## config.mk

```make
export PLATFORM = asap7
export DESIGN_NAME = char_ram_writer_flat
export DESIGN_NICKNAME = d
export VERILOG_FILES = /design/src/rtl/char_ram_writer_pkg.sv /design/src/rtl/char_ram_writer_if.sv /design/src/rtl/char_ram_writer_cursor_ctrl.sv /design/src/rtl/char_ram_writer.sv /design/src/flat_wrapper.sv
export SDC_FILE = /design/constraint.sdc
export NUM_CORES = 1
export LEC_CHECK = 0
export BUFFER_PORTS_ARGS = -buffer_cell BUFx3_ASAP7_75t_R
export CAP_MARGIN = 20
export CORE_UTILIZATION = 29
export CORNER = WC
export DETAILED_ROUTE_END_ITERATION = 12
export GPL_ROUTABILITY_DRIVEN = 0
export PLACE_DENSITY_LB_ADDON = 0.08
export SLEW_MARGIN = 20
export SYNTH_ARGS = -nofsm -noshare
export SYNTH_HDL_FRONTEND = slang
export SYNTH_SLANG_ARGS = --single-unit
```

## constraint.sdc

```tcl
# times in ps, capacitances in fF
create_clock -name NCLK -period 885 [get_ports NCLK]
set_input_delay 132.75 -clock NCLK [delete_from_list [all_inputs] [get_ports NCLK]]
set_output_delay 132.75 -clock NCLK [all_outputs]
set_load 2 [all_outputs]
```

## src/rtl/char_ram_writer_pkg.sv

```systemverilog
// Shared constants, state/command enums and the row*COLS+col address helper
// for the text-RAM writer.
package char_pkg;

  localparam logic [6:0] ASC_CR    = 7'h0D;
  localparam logic [6:0] ASC_LF    = 7'h0A;
  localparam logic [6:0] ASC_BS    = 7'h08;
  localparam logic [6:0] ASC_FF    = 7'h0C;
  localparam logic [6:0] ASC_SP    = 7'h20;
  localparam logic [6:0] ASC_PR_LO = 7'h20;
  localparam logic [6:0] ASC_PR_HI = 7'h7E;

  localparam int unsigned DEF_COLS = 80;
  localparam int unsigned DEF_ROWS = 60;

  typedef enum logic [1:0] {IDLE, WRITE, CLEAR} wr_state_e;

  typedef enum logic [2:0] {CUR_NONE, CUR_INC, CUR_DEC, CUR_CR, CUR_LF, CUR_HOME} cur_cmd_e;

  // Constant multiply by cols unrolled into shifted adds of row (80 -> <<6 + <<4).
  function automatic logic [15:0] lin_addr(input logic [5:0] row, input logic [6:0] col,
                                           input int unsigned cols);
    logic [15:0] acc;
    acc = {9'd0, col};
    for (int unsigned i = 0; i < 8; i++) begin
      if (cols[i]) acc = acc + ({10'd0, row} << i);
    end
    return acc;
  endfunction

endpackage

```

## src/rtl/char_ram_writer_if.sv

```systemverilog
// Character source / text-RAM write bundle for char_ram_writer.
interface char_ram_writer_if #(parameter int unsigned ADDR_W = 13);
  logic [6:0]        Char_in;
  logic              Valid;
  logic              Ready;
  logic              WrEn;
  logic [ADDR_W-1:0] WrAddr;
  logic [6:0]        WrData;
  logic [5:0]        Cursor_Fila;
  logic [6:0]        Cursor_Col;
  logic              Busy;

  modport master (output Char_in, Valid,
                  input  Ready, WrEn, WrAddr, WrData, Cursor_Fila, Cursor_Col, Busy);
  modport slave  (input  Char_in, Valid,
                  output Ready, WrEn, WrAddr, WrData, Cursor_Fila, Cursor_Col, Busy);
endinterface

```

## src/rtl/char_ram_writer_cursor_ctrl.sv

```systemverilog
// Cursor row/column registers with advance, back-step, CR, LF and home commands;
// rows wrap to 0 past the last row (no scrolling).
module cursor_ctrl
  import char_pkg::*;
#(
  parameter int unsigned COLS   = DEF_COLS,
  parameter int unsigned ROWS   = DEF_ROWS,
  parameter int unsigned ADDR_W = 13
) (
  input  logic              clk_i,
  input  logic              rst_ni,
  input  cur_cmd_e          cmd_i,
  output logic [5:0]        row_o,
  output logic [6:0]        col_o,
  output logic [ADDR_W-1:0] addr_o
);

  localparam logic [5:0] ROW_MAX = 6'(ROWS - 1);
  localparam logic [6:0] COL_MAX = 7'(COLS - 1);

  logic [5:0] row_q, row_d, row_inc;
  logic [6:0] col_q, col_d;

  assign row_inc = (row_q == ROW_MAX) ? '0 : row_q + 6'd1;

  always_comb begin
    row_d = row_q;
    col_d = col_q;
    case (cmd_i)
      CUR_INC: begin
        if (col_q == COL_MAX) begin
          col_d = '0;
          row_d = row_inc;
        end else begin
          col_d = col_q + 7'd1;
        end
      end
      CUR_DEC: begin
        if (col_q != '0) begin
          col_d = col_q - 7'd1;
        end else if (row_q != '0) begin
          row_d = row_q - 6'd1;
          col_d = COL_MAX;
        end
      end
      CUR_CR:   col_d = '0;
      CUR_LF:   row_d = row_inc;
      CUR_HOME: begin
        row_d = '0;
        col_d = '0;
      end
      default: ;
    endcase
  end

  always_ff @(posedge clk_i or negedge rst_ni) begin
    if (!rst_ni) begin
      row_q <= '0;
      col_q <= '0;
    end else begin
      row_q <= row_d;
      col_q <= col_d;
    end
  end

  assign row_o  = row_q;
  assign col_o  = col_q;
  assign addr_o = ADDR_W'(lin_addr(row_q, col_q, COLS));

endmodule

```

## src/rtl/char_ram_writer.sv

```systemverilog
// Accepts ASCII codes over valid/ready and writes them into the text RAM at the
// cursor, handling CR/LF/BS/FF and a full-screen clear after reset.
module char_ram_writer
  import char_pkg::*;
#(
  parameter int unsigned COLS           = DEF_COLS,
  parameter int unsigned ROWS           = DEF_ROWS,
  parameter int unsigned ADDR_W         = 13,
  parameter int unsigned CLEAR_ON_RESET = 1
) (
  input  logic             NCLK,
  input  logic             NRST,
  char_ram_writer_if.slave bus
);

  localparam int unsigned CELLS = COLS * ROWS;

  wr_state_e         state_q, state_d;
  logic [ADDR_W:0]   cnt_q, cnt_d;
  logic              ready_q, ready_d;
  logic              busy_q, busy_d;
  logic              wren_q, wren_d;
  logic [ADDR_W-1:0] waddr_q, waddr_d;
  logic [6:0]        wdata_q, wdata_d;
  cur_cmd_e          cur_cmd;
  logic [ADDR_W-1:0] cur_addr;
  logic [5:0]        cur_row;
  logic [6:0]        cur_col;
  logic              printable;

  cursor_ctrl #(
    .COLS   (COLS),
    .ROWS   (ROWS),
    .ADDR_W (ADDR_W)
  ) u_cursor (
    .clk_i  (NCLK),
    .rst_ni (NRST),
    .cmd_i  (cur_cmd),
    .row_o  (cur_row),
    .col_o  (cur_col),
    .addr_o (cur_addr)
  );

  assign printable = (bus.Char_in >= ASC_PR_LO) && (bus.Char_in <= ASC_PR_HI);

  always_comb begin
    state_d = state_q;
    cnt_d   = cnt_q;
    ready_d = 1'b0;
    busy_d  = 1'b0;
    wren_d  = 1'b0;
    waddr_d = waddr_q;
    wdata_d = wdata_q;
    cur_cmd = CUR_NONE;
    case (state_q)
      IDLE: begin
        ready_d = 1'b1;
        if (bus.Valid && ready_q) begin
          ready_d = 1'b0;
          state_d = WRITE;
          if (printable) begin
            wren_d  = 1'b1;
            waddr_d = cur_addr;
            wdata_d = bus.Char_in;
            cur_cmd = CUR_INC;
          end else begin
            case (bus.Char_in)
              ASC_CR: cur_cmd = CUR_CR;
              ASC_LF: cur_cmd = CUR_LF;
              ASC_BS: begin
                // Back-stepped cell is always addr-1, including the row wrap; (0,0) stays.
                wren_d  = 1'b1;
                waddr_d = (cur_addr == '0) ? '0 : cur_addr - ADDR_W'(1);
                wdata_d = ASC_SP;
                cur_cmd = CUR_DEC;
              end
              ASC_FF: begin
                // Cell 0 is written on the accept edge so the clear spans exactly CELLS cycles.
                state_d = CLEAR;
                busy_d  = 1'b1;
                wren_d  = 1'b1;
                waddr_d = '0;
                wdata_d = ASC_SP;
                cnt_d   = (ADDR_W+1)'(1);
              end
              default: ;
            endcase
          end
        end
      end
      WRITE: begin
        state_d = IDLE;
        ready_d = 1'b1;
      end
      CLEAR: begin
        busy_d = 1'b1;
        if (cnt_q == (ADDR_W+1)'(CELLS)) begin
          state_d = IDLE;
          ready_d = 1'b1;
          busy_d  = 1'b0;
          cur_cmd = CUR_HOME;
        end else begin
          wren_d  = 1'b1;
          waddr_d = cnt_q[ADDR_W-1:0];
          wdata_d = ASC_SP;
          cnt_d   = cnt_q + (ADDR_W+1)'(1);
        end
      end
      default: state_d = IDLE;
    endcase
  end

  always_ff @(posedge NCLK or negedge NRST) begin
    if (!NRST) begin
      state_q <= (CLEAR_ON_RESET != 0) ? CLEAR : IDLE;
      cnt_q   <= '0;
      ready_q <= 1'b0;
      busy_q  <= (CLEAR_ON_RESET != 0);
      wren_q  <= 1'b0;
      waddr_q <= '0;
      wdata_q <= '0;
    end else begin
      state_q <= state_d;
      cnt_q   <= cnt_d;
      ready_q <= ready_d;
      busy_q  <= busy_d;
      wren_q  <= wren_d;
      waddr_q <= waddr_d;
      wdata_q <= wdata_d;
    end
  end

  assign bus.Ready       = ready_q;
  assign bus.Busy        = busy_q;
  assign bus.WrEn        = wren_q;
  assign bus.WrAddr      = waddr_q;
  assign bus.WrData      = wdata_q;
  assign bus.Cursor_Fila = cur_row;
  assign bus.Cursor_Col  = cur_col;

endmodule

```

## src/flat_wrapper.sv

```systemverilog
// flat-port wrapper written by rule: the top's interface ports become plain ports
module char_ram_writer_flat import char_pkg::*;
#(
  parameter int unsigned COLS           = DEF_COLS,
  parameter int unsigned ROWS           = DEF_ROWS,
  parameter int unsigned ADDR_W         = 13,
  parameter int unsigned CLEAR_ON_RESET = 1
)
  (NCLK, NRST, bus_Char_in, bus_Valid, bus_Ready, bus_WrEn, bus_WrAddr, bus_WrData, bus_Cursor_Fila, bus_Cursor_Col, bus_Busy);
  char_ram_writer_if #(.ADDR_W(ADDR_W)) bus_i ();
  input  logic NCLK;
  input  logic NRST;
  input wire logic [$bits(bus_i.Char_in)-1:0] bus_Char_in;
  input wire logic [$bits(bus_i.Valid)-1:0] bus_Valid;
  output wire logic [$bits(bus_i.Ready)-1:0] bus_Ready;
  output wire logic [$bits(bus_i.WrEn)-1:0] bus_WrEn;
  output wire logic [$bits(bus_i.WrAddr)-1:0] bus_WrAddr;
  output wire logic [$bits(bus_i.WrData)-1:0] bus_WrData;
  output wire logic [$bits(bus_i.Cursor_Fila)-1:0] bus_Cursor_Fila;
  output wire logic [$bits(bus_i.Cursor_Col)-1:0] bus_Cursor_Col;
  output wire logic [$bits(bus_i.Busy)-1:0] bus_Busy;
  assign bus_i.Char_in = bus_Char_in;
  assign bus_i.Valid = bus_Valid;
  assign bus_Ready = bus_i.Ready;
  assign bus_WrEn = bus_i.WrEn;
  assign bus_WrAddr = bus_i.WrAddr;
  assign bus_WrData = bus_i.WrData;
  assign bus_Cursor_Fila = bus_i.Cursor_Fila;
  assign bus_Cursor_Col = bus_i.Cursor_Col;
  assign bus_Busy = bus_i.Busy;
  char_ram_writer #(.COLS(COLS), .ROWS(ROWS), .ADDR_W(ADDR_W), .CLEAR_ON_RESET(CLEAR_ON_RESET)) u_core (.NCLK(NCLK), .NRST(NRST), .bus(bus_i));
endmodule
```

==> metrics.md, run 1 <==
| Metric | Value |
|---|---|
| Peak per-stage delay on the critical path | ~160 ps |
| Std cell rows | between 50 and 60 |
| Setup total negative slack | 0 ps |
| Worst path slowest cell | FAx1 |
| Combined area of all synthesized cells | 63.1 µm² |
| Final Total Pwr | roughly 0.00033 W |
| Maximum achievable frequency | ~1300 MHz |
| Number of pins with negative max-slew slack in the final report | 0 |
| Final Net Count | 592 |
| Cts repair resizes | 0 |
| Finished Cell Area | 70.8 µm² |
| Number of global-route vias before repair | roughly 4400 |
| Critical Path End Type | register |
| Detail Placement HPWL | 1.20 mm |
| Slew HR | around a quarter |
| Maximum count of clock buffers along a single path | 2 |
| Number of standard cells after synthesis | about 500 |
| Period utilization | between 90 and 100% |
| Number of clock sinks | 52 |
| Number of buffers and inverters on the critical path | 1 |
| Worst vdd ir | between 0.9 and 1 mV |
| Crit start category | register |
| CTS Buf Count | 5 |
| WS Path Type | register to register |
| Die Y | ~17 µm |
| Horizontal die dimension | roughly 17 µm |
| Area of the die | between 200 and 300 µm² |
| H-tree depth | 2 |
| Number of post-CTS setup repair buffers | 0 |
| Flip-flop and latch count after synthesis | 52 |
| Post-detailed-route wirelength per cell | between 2 and 2.5 µm |
| Gr usage total | 7.01% |
| Total congestion overflow after global routing | 0 |
| Largest delay contributor family on the critical path | adder cells |
| Clk_skew | about 6.8 ps |
| Detailed-routing iteration count for the pre-antenna-repair pass | 4 |
| Commonest register cell after synthesis | DFFASRHQNx1 |
| Outcome | completed |
| Timing startpoint of the critical path | u_core.u_cursor.col_o[6] |
| Worst Path Max Fanout | 9 |
| Placed standard-cell area | around 70 µm² |
| Min Clock Period, post-route | ~800 ps |
| Data required time of the critical path | between 900 and 1000 ps |
| Count of nets left with antenna violations after detail routing | 0 |
| Worst-path cell chain | FAx1 > INVx1 > FAx1 > NOR2x1 > OR3x1 > OA211x2 > XNOR2x2 > AND2x2 > AND3x1 > AO21x1 > OA211x2 |
| Number of distinct standard cells referenced by the synthesized netlist | 45 |
| Ant diodes | 0 |
| Wire length of the first global-routing pass | about 2.5 mm |
| Seq. cell area | 19.7 µm² |
| Vias | around 4900 |
| Clock latency on the worst-skew pair | approximately 89 ps |
| Filler cell count in the final layout | 1094 |
| Number of maximum-capacitance violations | 0 |
| Transition time of the tightest slew-check pin | 244 ps |
| Share of flip-flops with an asynchronous set or reset after synthesis | 100% |
| Mean instance size in the synthesized netlist | about 0.13 µm² |
| Number of I/O port buffers | between 40 and 50 |
| Top-level I/O count | between 40 and 50 |
| Synth warnings | 1 |
| Fraction of final layout cells with drive strength greater than 1 | between 30% and 40% |
| DRC errors left | 0 |
| Layout-stage area growth over the synthesis result | 12.1% |
| Class of the tightest hold or removal check | input pin to async pin |
| Iteration-0 DRC Markers | between 100 and 150 |
| Crit path DAT | between 800 and 900 ps |
| Sequential-to-total area share from yosys stat | between 30% and 40% |
| Final Setup Violations | 0 |
| Setup repair after global routing missed its margin | false |
| Startpoint of the lowest-slack register-to-register path | u_core.u_cursor.col_o[6] |
| Clk slew on worst S/H paths | about 50 ps |
| Layout Utilization | about a third |
| Clk root buf | BUFx4 |
| Clock tree from TritonCTS | done |
| Maximum number of pins on one net before global-route repair | 32 |
| Area of the placeable core | ~210 µm² |
| Mean number of vias per cell | 7.09 |
| Leakage power figure | 741 nW |
| Final Hold Fails | 0 |
| Area occupied by multi-input gates | between 30 and 40 µm² |
| Power Dens Cells | 4690 nW/µm² |
| Wire length after detailed routing | 1.62 mm |
| Hold-fix buffers, CTS | 0 |
| Starting Density | a little under 30% |
flip-flops by register name, indices dropped and copies added (netlist names):
register and cells:
u_core.cnt_q 14, u_core.bus.WrAddr 13, u_core.bus.WrData 7, u_core.u_cursor.col_o 7
u_core.u_cursor.row_o 6, u_core.state_q 2, u_core.bus.Busy 1, u_core.bus.Ready 1
u_core.bus.WrEn 1
power breakdown:
| part | leakage (nW) | switching (W) | internal, W |
|---|---|---|---|
| clock | 12.4 | 0.0000197 | 0.0000100 |
| sequential | 114 | 0.0000228 | 0.0000682 |
| combinational | 614 | 0.000105 | 0.000106 |
worst reg2reg max path, stage delays in order (launching register included):
cell and delay (ps):
DFFASRHQNx1 128, FAx1 163, INVx1 39, FAx1 72
NOR2x1 41, OR3x1 61, OA211x2 65, XNOR2x2 53
AND2x2 43, AND3x1 47, AO21x1 30, OA211x2 37
metal layers:
layer	global-route usage (%)	up-vias	wire length [µm]
M4	1.32	26	84
M3	14.2	184	800
M2	17.1	2833	703
M6	0	0	0
M7	0	-	0
M1	-	1840	-
M5	1.43	0	29
cell usage after synthesis (6+ instances only):
master,instances,area share (%)
INVx1,59,4.1
DFFASRHQNx1,52,31
AO21x1,47,6.5
NAND2x1,29,4.0
AND3x1,28,3.9
OR3x1,27,3.7
AND2x2,26,3.6
NOR2x1,26,3.6
OA21x2,26,4.2
BUFx2,25,2.9
OA211x2,21,3.9
OR2x2,13,1.8
OR4x1,12,1.9
XNOR2x2,12,3.0
OAI21x1,10,1.8
AOI21x1,8,1.5
AOI22x1,7,1.6
XOR2x2,7,1.8
AND4x1,6,0.97
AO221x1,6,1.4
BUFx6f,6,1.4
area by class of cell:
class	instances	area share [%]
Tap cell	108	4.45
Tie cell	52	3.21
Sequential cell	52	27.9
Inverter	63	3.98
Multi-Input combinational cell	350	52.5
Timing Repair Buffer	56	6.86
Clock inverter	2	0.268
Clock buffer	6	0.824
through the flow:
stage | setup slack, ps | cells | hold WS, ps
floorplan | 121 | 553 | 79.0
global placement | 97.6 | 679 | 83.0
detailed placement | 95.5 | 681 | 83.9
CTS | 90.1 | 689 | 56.3
global route | 55.6 | 689 | 56.4
finish | 86.6 | 689 | 59.3
placed cells by master (no fill, tap or decap), drive strengths merged:
cell / Yosys / routed
NAND3: 2 / 2
AND2: 26 / 26
DFFASRHQN: 52 / 52
AO21: 47 / 47
AOI21: 8 / 8
AND5: 6 / 6
AO31: 1 / 1
NOR3: 1 / 1
OA211: 21 / 21
TIEHI: 1 / 52
XOR2: 7 / 7
AOI211: 4 / 4
AO221: 6 / 6
AO22: 3 / 3
OAI22: 4 / 4
AND4: 7 / 7
FA: 2 / 2
NOR2: 26 / 26
OAI21: 10 / 10
AOI22: 7 / 7
OR3: 27 / 27
XNOR2: 13 / 13
OR5: 3 / 3
NAND2: 30 / 30
OR4: 13 / 13
OA33: 2 / 2
AO32: 4 / 4
AND3: 28 / 28
OR2: 14 / 14
AO211: 2 / 2
BUF: 36 / 62
OA21: 26 / 26
INV: 63 / 65
cells by family after synthesis:
family	Yosys count	synth area share (%)
AND/OR/NAND/NOR	183	27.3
AO/OA/AOI/OAI	145	25.9
buffers and inverters	99	9.79
flip-flops	52	31.2
XOR/XNOR	20	5.11
adder cells (fa/ha/maj)	2	0.647
other	1	0.0693
path summary, 6_finish.rpt:
path                            cells past startpoint                    end  slack [ps]
worst min-delay path                                1       u_core.cnt_q[13]          59
worst max-delay path                               11  u_core.bus.WrAddr[11]          87
worst max register to register                     11  u_core.bus.WrAddr[11]          87
min in group NCLK                                   1   u_core.bus.WrData[6]          83
max in group asynchronous                           2   u_core.bus.WrAddr[3]         659
worst min register to register                      1   u_core.bus.WrData[6]          83
(Power assumes the default switching activity.)
==> run 2: changes to the inputs <==
--- a/config.mk
+++ b/config.mk
@@ -11,7 +11,9 @@
 export CORNER = WC
 export DETAILED_ROUTE_END_ITERATION = 12
 export GPL_ROUTABILITY_DRIVEN = 0
+export MAX_ROUTING_LAYER = M5
 export PLACE_DENSITY_LB_ADDON = 0.08
+export RECOVER_POWER = 50
 export SLEW_MARGIN = 20
 export SYNTH_ARGS = -nofsm -noshare
 export SYNTH_HDL_FRONTEND = slang
==> run 2 against run 1 <==
  * Sequential power is essentially flat
  * Final cell count did not move
  * Critical path depth stayed put
  * First-iteration DRC count is 9.3% lower
  * Setup slack better by 5.2 ps
  * Critical path type unchanged
  * Clock power is essentially flat
==> metrics.md, run 2 (synthesis gave the netlist of run 1 again) <==
| Metric | Value |
|---|---|
| Period utilization | 89.6% (-0.58 points) |
| Layout-stage area growth over the synthesis result | 11.7% |
| Setup total negative slack | 0 ps (unchanged) |
| Crit start category | register |
| Clock tree from TritonCTS | done |
| Clk slew on worst S/H paths | 49 ps (about the same) |
| Number of post-CTS setup repair buffers | 0 (unchanged) |
| Fraction of final layout cells with drive strength greater than 1 | 31.7% (unchanged) |
| Gr usage total | 9.13% (+2.1 points) |
| Minimum setup slack in the final design | 91.7 ps (+5.17 ps) |
| Mean number of vias per cell | 7.10 (+0.16%) |
| Crit path DAT | 863 ps (-5 ps) |
| Top-level I/O count | 46 (unchanged) |
| Number of maximum-capacitance violations | 0 (unchanged) |
| WS Path Type | register to register |
| Count of nets left with antenna violations after detail routing | 0 (unchanged) |
| Post-detailed-route wirelength per cell | 2.35 µm (+0.12%) |
| Area of the die | 281 µm² (unchanged) |
| Transition time of the tightest slew-check pin | 243 ps (-1.22 ps) |
| Clock latency on the worst-skew pair | 89 ps (about the same) |
| Number of clock sinks | 52 (unchanged) |
| Worst slack after detailed placement | 95.7 ps (+0.261 ps) |
| Worst-path cell chain | FAx1 > INVx1 > FAx1 > NOR2x1 > OR3x1 > OA211x2 > XNOR2x2 > AND2x2 > AND3x1 > AO21x1 > OA211x2 |
| Most common cell after layout, fill and taps aside | INVx1 |
| Outcome | completed |
| Clk_skew | 7.16 ps (+0.373 ps) |
| Maximum achievable frequency | 1260 MHz (+0.65%) |
| Hold-fix buffers, CTS | 0 (unchanged) |
| Worst Path Max Fanout | 9 (unchanged) |
| Final Setup Violations | 0 (unchanged) |
| H-tree depth | 2 (unchanged) |
| Most flop-heavy register | u_core.cnt_q |
| Min Clock Period, post-route | 793 ps (-5.17 ps) |
| Worst vdd ir | 0.987 mV (-0.53%) |
| Number of pins with negative max-slew slack in the final report | 0 (unchanged) |
| Leakage power figure | 731 nW (-1.4%) |
| Wire length of the first global-routing pass | 2.50 mm (+0.16%) |
| Power Dens Cells | 4670 nW/µm² (-0.43%) |
| Worst path slowest cell | FAx1 |
| Final Net Count | 592 (unchanged) |
| Setup repair after global routing missed its margin | false |
| Maximum number of pins on one net before global-route repair | 32 (unchanged) |
| Number of I/O port buffers | 45 (unchanged) |
| Number of global-route vias before repair | 4481 (+0.74%) |
| Die Y | 16.8 µm (unchanged) |
| Largest delay contributor family on the critical path | adder cells |
| DRC errors left | 0 (unchanged) |
| Clk root buf | BUFx4 |
| Maximum count of clock buffers along a single path | 2 (unchanged) |
| Iteration-0 DRC Markers | 117 (-9.3%) |
| Starting Density | 29.5% (unchanged) |
| Area of the placeable core | 214 µm² (unchanged) |
| Detailed-routing iteration count for the pre-antenna-repair pass | 4 (unchanged) |
| Slew HR | 24.2% (+0.38 points) |
| Std cell rows | 54 (unchanged) |
| Detail Placement HPWL | 1.20 mm (about the same) |
| Cts repair resizes | 0 (unchanged) |
| Data required time of the critical path | 955 ps (about the same) |
| CTS Buf Count | 5 (unchanged) |
| Ant diodes | 0 (unchanged) |
| Peak per-stage delay on the critical path | 162 ps (about the same) |
| Critical Path End Type | register |
| Vias | 4891 (+0.16%) |
| Largest register FFs | 14 (unchanged) |
| Number of buffers and inverters on the critical path | 1 (unchanged) |
| Horizontal die dimension | 16.8 µm (unchanged) |
| Total congestion overflow after global routing | 0 (unchanged) |
| Final Hold Fails | 0 (unchanged) |
| Commonest non-fill, non-tap cells in the layout | INVx1 (59), DFFASRHQNx1 (52), TIEHIx1 (52) |
| Wire length after detailed routing | 1.62 mm (+0.12%) |
| Class of the tightest hold or removal check | input pin to async pin |
run 2: cell type report:
cell class / instances / area (µm²)
fill: 1106 / 144
multi-input combinational: 350 / 37.2
sequential: 52 / 19.7
timing repair buffer: 56 / 4.61
tap: 108 / 3.15
inverter: 63 / 2.81
tie: 52 / 2.27
clock buffer: 6 / 0.583
clock inverter: 2 / 0.190
run 2: power by group:
part	total [W]	internal [W]	switching, W
registers	0.0000912	0.0000682	0.0000229
clock network	0.0000298	0.0000100	0.0000198
logic	0.000209	0.000104	0.000104
run 2: worst register-to-register path: stages, from the launching register on:
cell	delay [ps]
DFFASRHQNx1	128
FAx1	163
INVx1	39
FAx1	71
NOR2x1	40
OR3x1	61
OA211x2	65
XNOR2x2	52
AND2x2	42
AND3x1	47
AO21x1	30
OA211x2	37
run 2: metrics by stage:
| stage | util [%] | hold slack, ps | area [µm²] | power [W] | instances |
|---|---|---|---|---|---|
| floorplan | - | 79.0 | 65.3 | 0.000266 | 553 |
| global placement | 32.6 | 83.0 | 69.7 | 0.000305 | 679 |
| detailed placement | 32.7 | 83.9 | 70.0 | 0.000305 | 681 |
| CTS | 33.0 | 56.6 | 70.8 | 0.000336 | 689 |
| global route | 32.9 | 82.1 | 70.5 | 0.000347 | 689 |
| finish | 32.9 | 81.2 | 70.5 | 0.000330 | 689 |
run 2: routing by layer:
layer / vias up / track usage (%) / routed length [µm]
M5: 0 / 1.40 / 26
M1: 1840 / - / -
M6: 0 / - / 0
M3: 183 / 14.3 / 802
M4: 25 / 1.40 / 81
M7: - / - / 0
M2: 2843 / 16.9 / 709
run 2: final timing paths:
kind,from,to,slack [ps],depth (start not counted)
min in group NCLK,u_core.bus.WrData[6],u_core.bus.WrData[6],83,1
min,NRST,u_core.cnt_q[10],81,1
min reg2reg,u_core.bus.WrData[6],u_core.bus.WrData[6],83,1
max,u_core.u_cursor.col_o[6],u_core.bus.WrAddr[11],92,11
max in group asynchronous,NRST,u_core.bus.WrAddr[2],620,2
max reg2reg,u_core.u_cursor.col_o[6],u_core.bus.WrAddr[11],92,11
==> run 3: changes to the inputs <==
--- a/config.mk
+++ b/config.mk
@@ -5,10 +5,12 @@
 export SDC_FILE = /design/constraint.sdc
 export NUM_CORES = 1
 export LEC_CHECK = 0
+export ABC_AREA = 1
 export BUFFER_PORTS_ARGS = -buffer_cell BUFx3_ASAP7_75t_R
 export CAP_MARGIN = 20
 export CORE_UTILIZATION = 29
 export CORNER = WC
+export CTS_CLUSTER_SIZE = 28
 export DETAILED_ROUTE_END_ITERATION = 12
 export GPL_ROUTABILITY_DRIVEN = 0
 export MAX_ROUTING_LAYER = M5
==> run 3 against run 2 <==
  * Clock power rose by 2%
  * Synthesized cell count rose by 1.2%
  * Via count fell by 8.9%
  * First-iteration DRC count fell by 26%
  * Critical path depth did not move
  * Register-to-register slack improved by 13 ps
  * Combinational power fell by 11%
  * Area after synthesis rose by 1.6%
  * Final cell count rose by 2.5%
==> metrics.md, run 3 <==
| Metric | Value |
|---|---|
| Mean instance size in the synthesized netlist | 0.126 µm² (+0.42%) |
| Minimum setup slack in the final design | 105 ps (+12.8 ps) |
| Highest-utilization routing layer at the global route stage | M2 |
| Number of I/O port buffers | 45 (unchanged) |
| Finished Cell Area | 72.4 µm² (+2.7%) |
| Leakage power figure | 755 nW (+3.3%) |
| Setup total negative slack | 0 ps (unchanged) |
| Top cell type by total area after synthesis | DFFASRHQNx1 |
| Gr usage total | 8.36% (-0.78 points) |
| M3 wire length | 714 µm (-11%) |
| Mean number of vias per cell | 6.31 (-11%) |
| Area contributors post-synth | DFFASRHQNx1 (31%), XOR2x2 (8.0%), NOR2x1 (7.2%) |
| Combinational share of power | 63.3% (about the same) |
| Global-route M2 utilization | 15.3% (-1.6 points) |
| Detail Placement HPWL | 1.15 mm (-4.2%) |
| Flip-flop and latch count after synthesis | 52 (unchanged) |
| Transition time of the tightest slew-check pin | 265 ps (+22.1 ps) |
| Top post-synthesis cells by count | INVx1 (73), NOR2x1 (53), DFFASRHQNx1 (52), NAND2x1 (52), XOR2x2 (32) |
| Crit path DAT | 846 ps (-17 ps) |
| Total congestion overflow after global routing | 0 (unchanged) |
| Hold-fix buffers, CTS | 0 (unchanged) |
| Ant diodes | 0 (unchanged) |
| Clk_skew | 6.53 ps (-0.631 ps) |
| Number of maximum-capacitance violations | 0 (unchanged) |
| Number of standard cells after synthesis | 508 (+1.2%) |
| Outcome | completed |
| Period utilization | 88.2% (-1.4 points) |
| Library cell with the highest instance count after synthesis | INVx1 |
| Clk slew on worst S/H paths | 50 ps (about the same) |
| Area of the placeable core | 216 µm² (+0.74%) |
| Starting Density | 29.7% (+0.26 points) |
| Startpoint of the lowest-slack register-to-register path | u_core.u_cursor.row_o[2] |
| Post-detailed-route wirelength per cell | 2.05 µm (-13%) |
| Wire length after detailed routing | 1.45 mm (-10%) |
| Net switching share of the total power | 45.4% (+0.91 points) |
| Class of the tightest hold or removal check | input pin to register |
| Number of distinct standard cells referenced by the synthesized netlist | 44 (-2.2%) |
| Vias | 4454 (-8.9%) |
| Maximum count of clock buffers along a single path | 2 (unchanged) |
| Final Net Count | 609 (+2.9%) |
| DRT M2 WL | 648 µm (-8.6%) |
| Clk root buf | BUFx4 |
| Worst hold path startpoint | bus_Char_in[4] |
| Detailed-routing iteration count for the pre-antenna-repair pass | 3 (-1) |
| Reg-to-reg slack, setup | 105 ps (+13 ps) |
| Sequential cell fraction of total power | 26.4% (-1.3 points) |
| Die Y | 16.9 µm (+0.71%) |
| Std cell rows | 54 (unchanged) |
| Number of pins with negative max-slew slack in the final report | 0 (unchanged) |
| Number of clock sinks | 52 (unchanged) |
| Horizontal die dimension | 16.9 µm (+0.71%) |
| WS Path Type | register to register |
| Sequential-to-total area share from yosys stat | 30.7% (-0.50 points) |
| Worst-path cell chain | FAx1 > INVx1 > FAx1 > INVx1 > NAND3x1 > NOR2x1 > NAND2x1 > NOR2x1 > XOR2x2 > OA21x2 > OAI21x1 |
| Area of the die | 285 µm² (+1.4%) |
| Worst Path Max Fanout | 5 (-4) |
| Worst min-delay path endpoint | u_core.bus.WrData[4] |
| Min Clock Period, post-route | 780 ps (-12.8 ps) |
| Top cell type's share of synthesized area | 30.7% (-0.50 points) |
| Final Total Pwr | 0.000292 W (-11%) |
| Cell count of the worst hold path | 3 |
| Commonest register cell after synthesis | DFFASRHQNx1 |
| Crit start category | register |
| Number of post-CTS setup repair buffers | 0 (unchanged) |
| Final Setup Violations | 0 (unchanged) |
| M4 wire len | 57 µm (-30%) |
| Synth warnings | 1 (unchanged) |
| Capturing point of the worst reg2reg path | u_core.bus.WrAddr[10] |
| Power Dens Cells | 4030 nW/µm² (-14%) |
| Worst r2r path cells | 11 (unchanged) |
| Wire length of the first global-routing pass | 2.30 mm (-7.9%) |
| Layout-stage area growth over the synthesis result | 12.9% |
| Count of nets left with antenna violations after detail routing | 0 (unchanged) |
| Slew HR | 17.3% (-6.9 points) |
| Worst path slowest cell | FAx1 |
| Setup repair after global routing missed its margin | false |
| Maximum number of pins on one net before global-route repair | 36 (+13%) |
| M3 track demand over resource in global routing | 13.0% (-1.3 points) |
| Cts repair resizes | 0 (unchanged) |
| Peak per-stage delay on the critical path | 165 ps (+3 ps) |
| Data required time of the critical path | 950 ps (-4 ps) |
| Timing startpoint of the critical path | u_core.u_cursor.row_o[2] |
| Clock latency on the worst-skew pair | 89 ps (about the same) |
| Net load switching power | 0.000133 W (-9.6%) |
| Largest register FFs | 14 (unchanged) |
| Worst vdd ir | 0.853 mV (-14%) |
| Most flop-heavy register | u_core.cnt_q |
| Clock tree from TritonCTS | done |
| Maximum achievable frequency | 1280 MHz (+1.6%) |
| Critical Path End Type | register |
| Internal power component | 0.000159 W (-13%) |
| H-tree depth | 2 (unchanged) |
| Share of flip-flops with an asynchronous set or reset after synthesis | 100% (unchanged) |
| Fraction of final layout cells with drive strength greater than 1 | 27.8% (-3.9 points) |
| M4 capacity usage during global routing | 1.39% (-0.019 points) |
| DRC errors left | 0 (unchanged) |
| Worst slack after detailed placement | 106 ps (+10.6 ps) |
| Placed standard-cell area | 71.9 µm² (+2.8%) |
| Number of global-route vias before repair | 4238 (-5.4%) |
| Top-level I/O count | 46 (unchanged) |
| Smallest hold slack | 65.0 ps (-16.2 ps) |
| Most common cell after layout, fill and taps aside | INVx1 |
| Commonest non-fill, non-tap cells in the layout | INVx1 (74), NOR2x1 (53), NAND2x1 (52), DFFASRHQNx1 (52), TIEHIx1 (52) |
| Combined area of all synthesized cells | 64.1 µm² (+1.6%) |
| Iteration-0 DRC Markers | 86 (-26%) |
| Final Hold Fails | 0 (unchanged) |
| CTS Buf Count | 5 (unchanged) |
| Clock power frac | 10.4% (+1.4 points) |
run 3: changes by cell type after synthesis, moves of 15 or more:
cell,before,now
OAI21x1,10,30
NAND2x1,29,52
OR3x1,27,12
XOR2x2,7,32
AO21x1,47,18
OA211x2,21,2
AOI21x1,8,28
NOR2x1,26,53
BUFx2,25,7
run 3: per-stage QoR:
step	utilization, %	std cells
after floorplan	-	559
after global placement	33.3	698
after detailed placement	33.3	698
after CTS	33.7	706
after global routing	33.6	706
final	33.6	706
run 3: cell type report:
type / instances / area [µm²]
Clock buffer: 6 / 0.583
Clock inverter: 2 / 0.190
Fill cell: 1095 / 143
Inverter: 90 / 4.39
Multi-Input combinational cell: 346 / 38.1
Sequential cell: 52 / 19.7
Tap cell: 108 / 3.15
Tie cell: 52 / 2.27
Timing Repair Buffer: 50 / 4.05
run 3: how the worst max path moves through the flow:
stage | to | slack, ps | cells after the start
floorplan | u_core.bus.WrAddr[10] | 164 | 11
global placement | u_core.bus.WrAddr[10] | 119 | 11
detailed placement | u_core.bus.WrAddr[10] | 106 | 11
CTS | u_core.bus.WrAddr[10] | 100 | 11
global route | u_core.bus.WrAddr[10] | 56 | 11
finish | u_core.bus.WrAddr[10] | 105 | 11
run 3: kinds of logic (layout without fill, tap and decap cells):
group	count (synthesis)	in the layout	synth area share [%]
DFF	52	52	30.7
and+or+nand+nor	189	189	28.5
buffers and inverters	109	148	9.84
adders and majority gates	2	2	0.637
xor gates and xnor gates	35	35	8.75
other	1	52	0.0682
AOI/OAI and AO/OA	120	120	21.5
run 3: critical path, delay by kind of cell, from the launching register on:
kind / cells / cell delay (ps)
buffers and inverters: 2 / 88
flip-flops: 1 / 141
AND/OR/NAND/NOR: 4 / 145
adder cells (fa/ha/maj): 2 / 280
XOR/XNOR: 1 / 45
AO/OA/AOI/OAI: 2 / 56
run 3: power groups by stage:
stage          Combinational [W]  Sequential, W  Clock (W)
4_1_cts                 0.000189      0.0000772  0.0000314
3_3_place_gp            0.000188      0.0000785          0
2_1_floorplan           0.000164      0.0000727          0
6_report                0.000185      0.0000770  0.0000303
5_1_grt                 0.000196      0.0000782  0.0000328
3_5_place_dp            0.000189      0.0000786          0
run 3: routing by layer:
| metal | vias up | share of wire (%) |
|---|---|---|
| M7 | - | 0 |
| M6 | 0 | 0 |
| M5 | 0 | 2.1 |
| M4 | 28 | 3.9 |
| M3 | 126 | 49 |
| M2 | 2550 | 45 |
| M1 | 1750 | - |
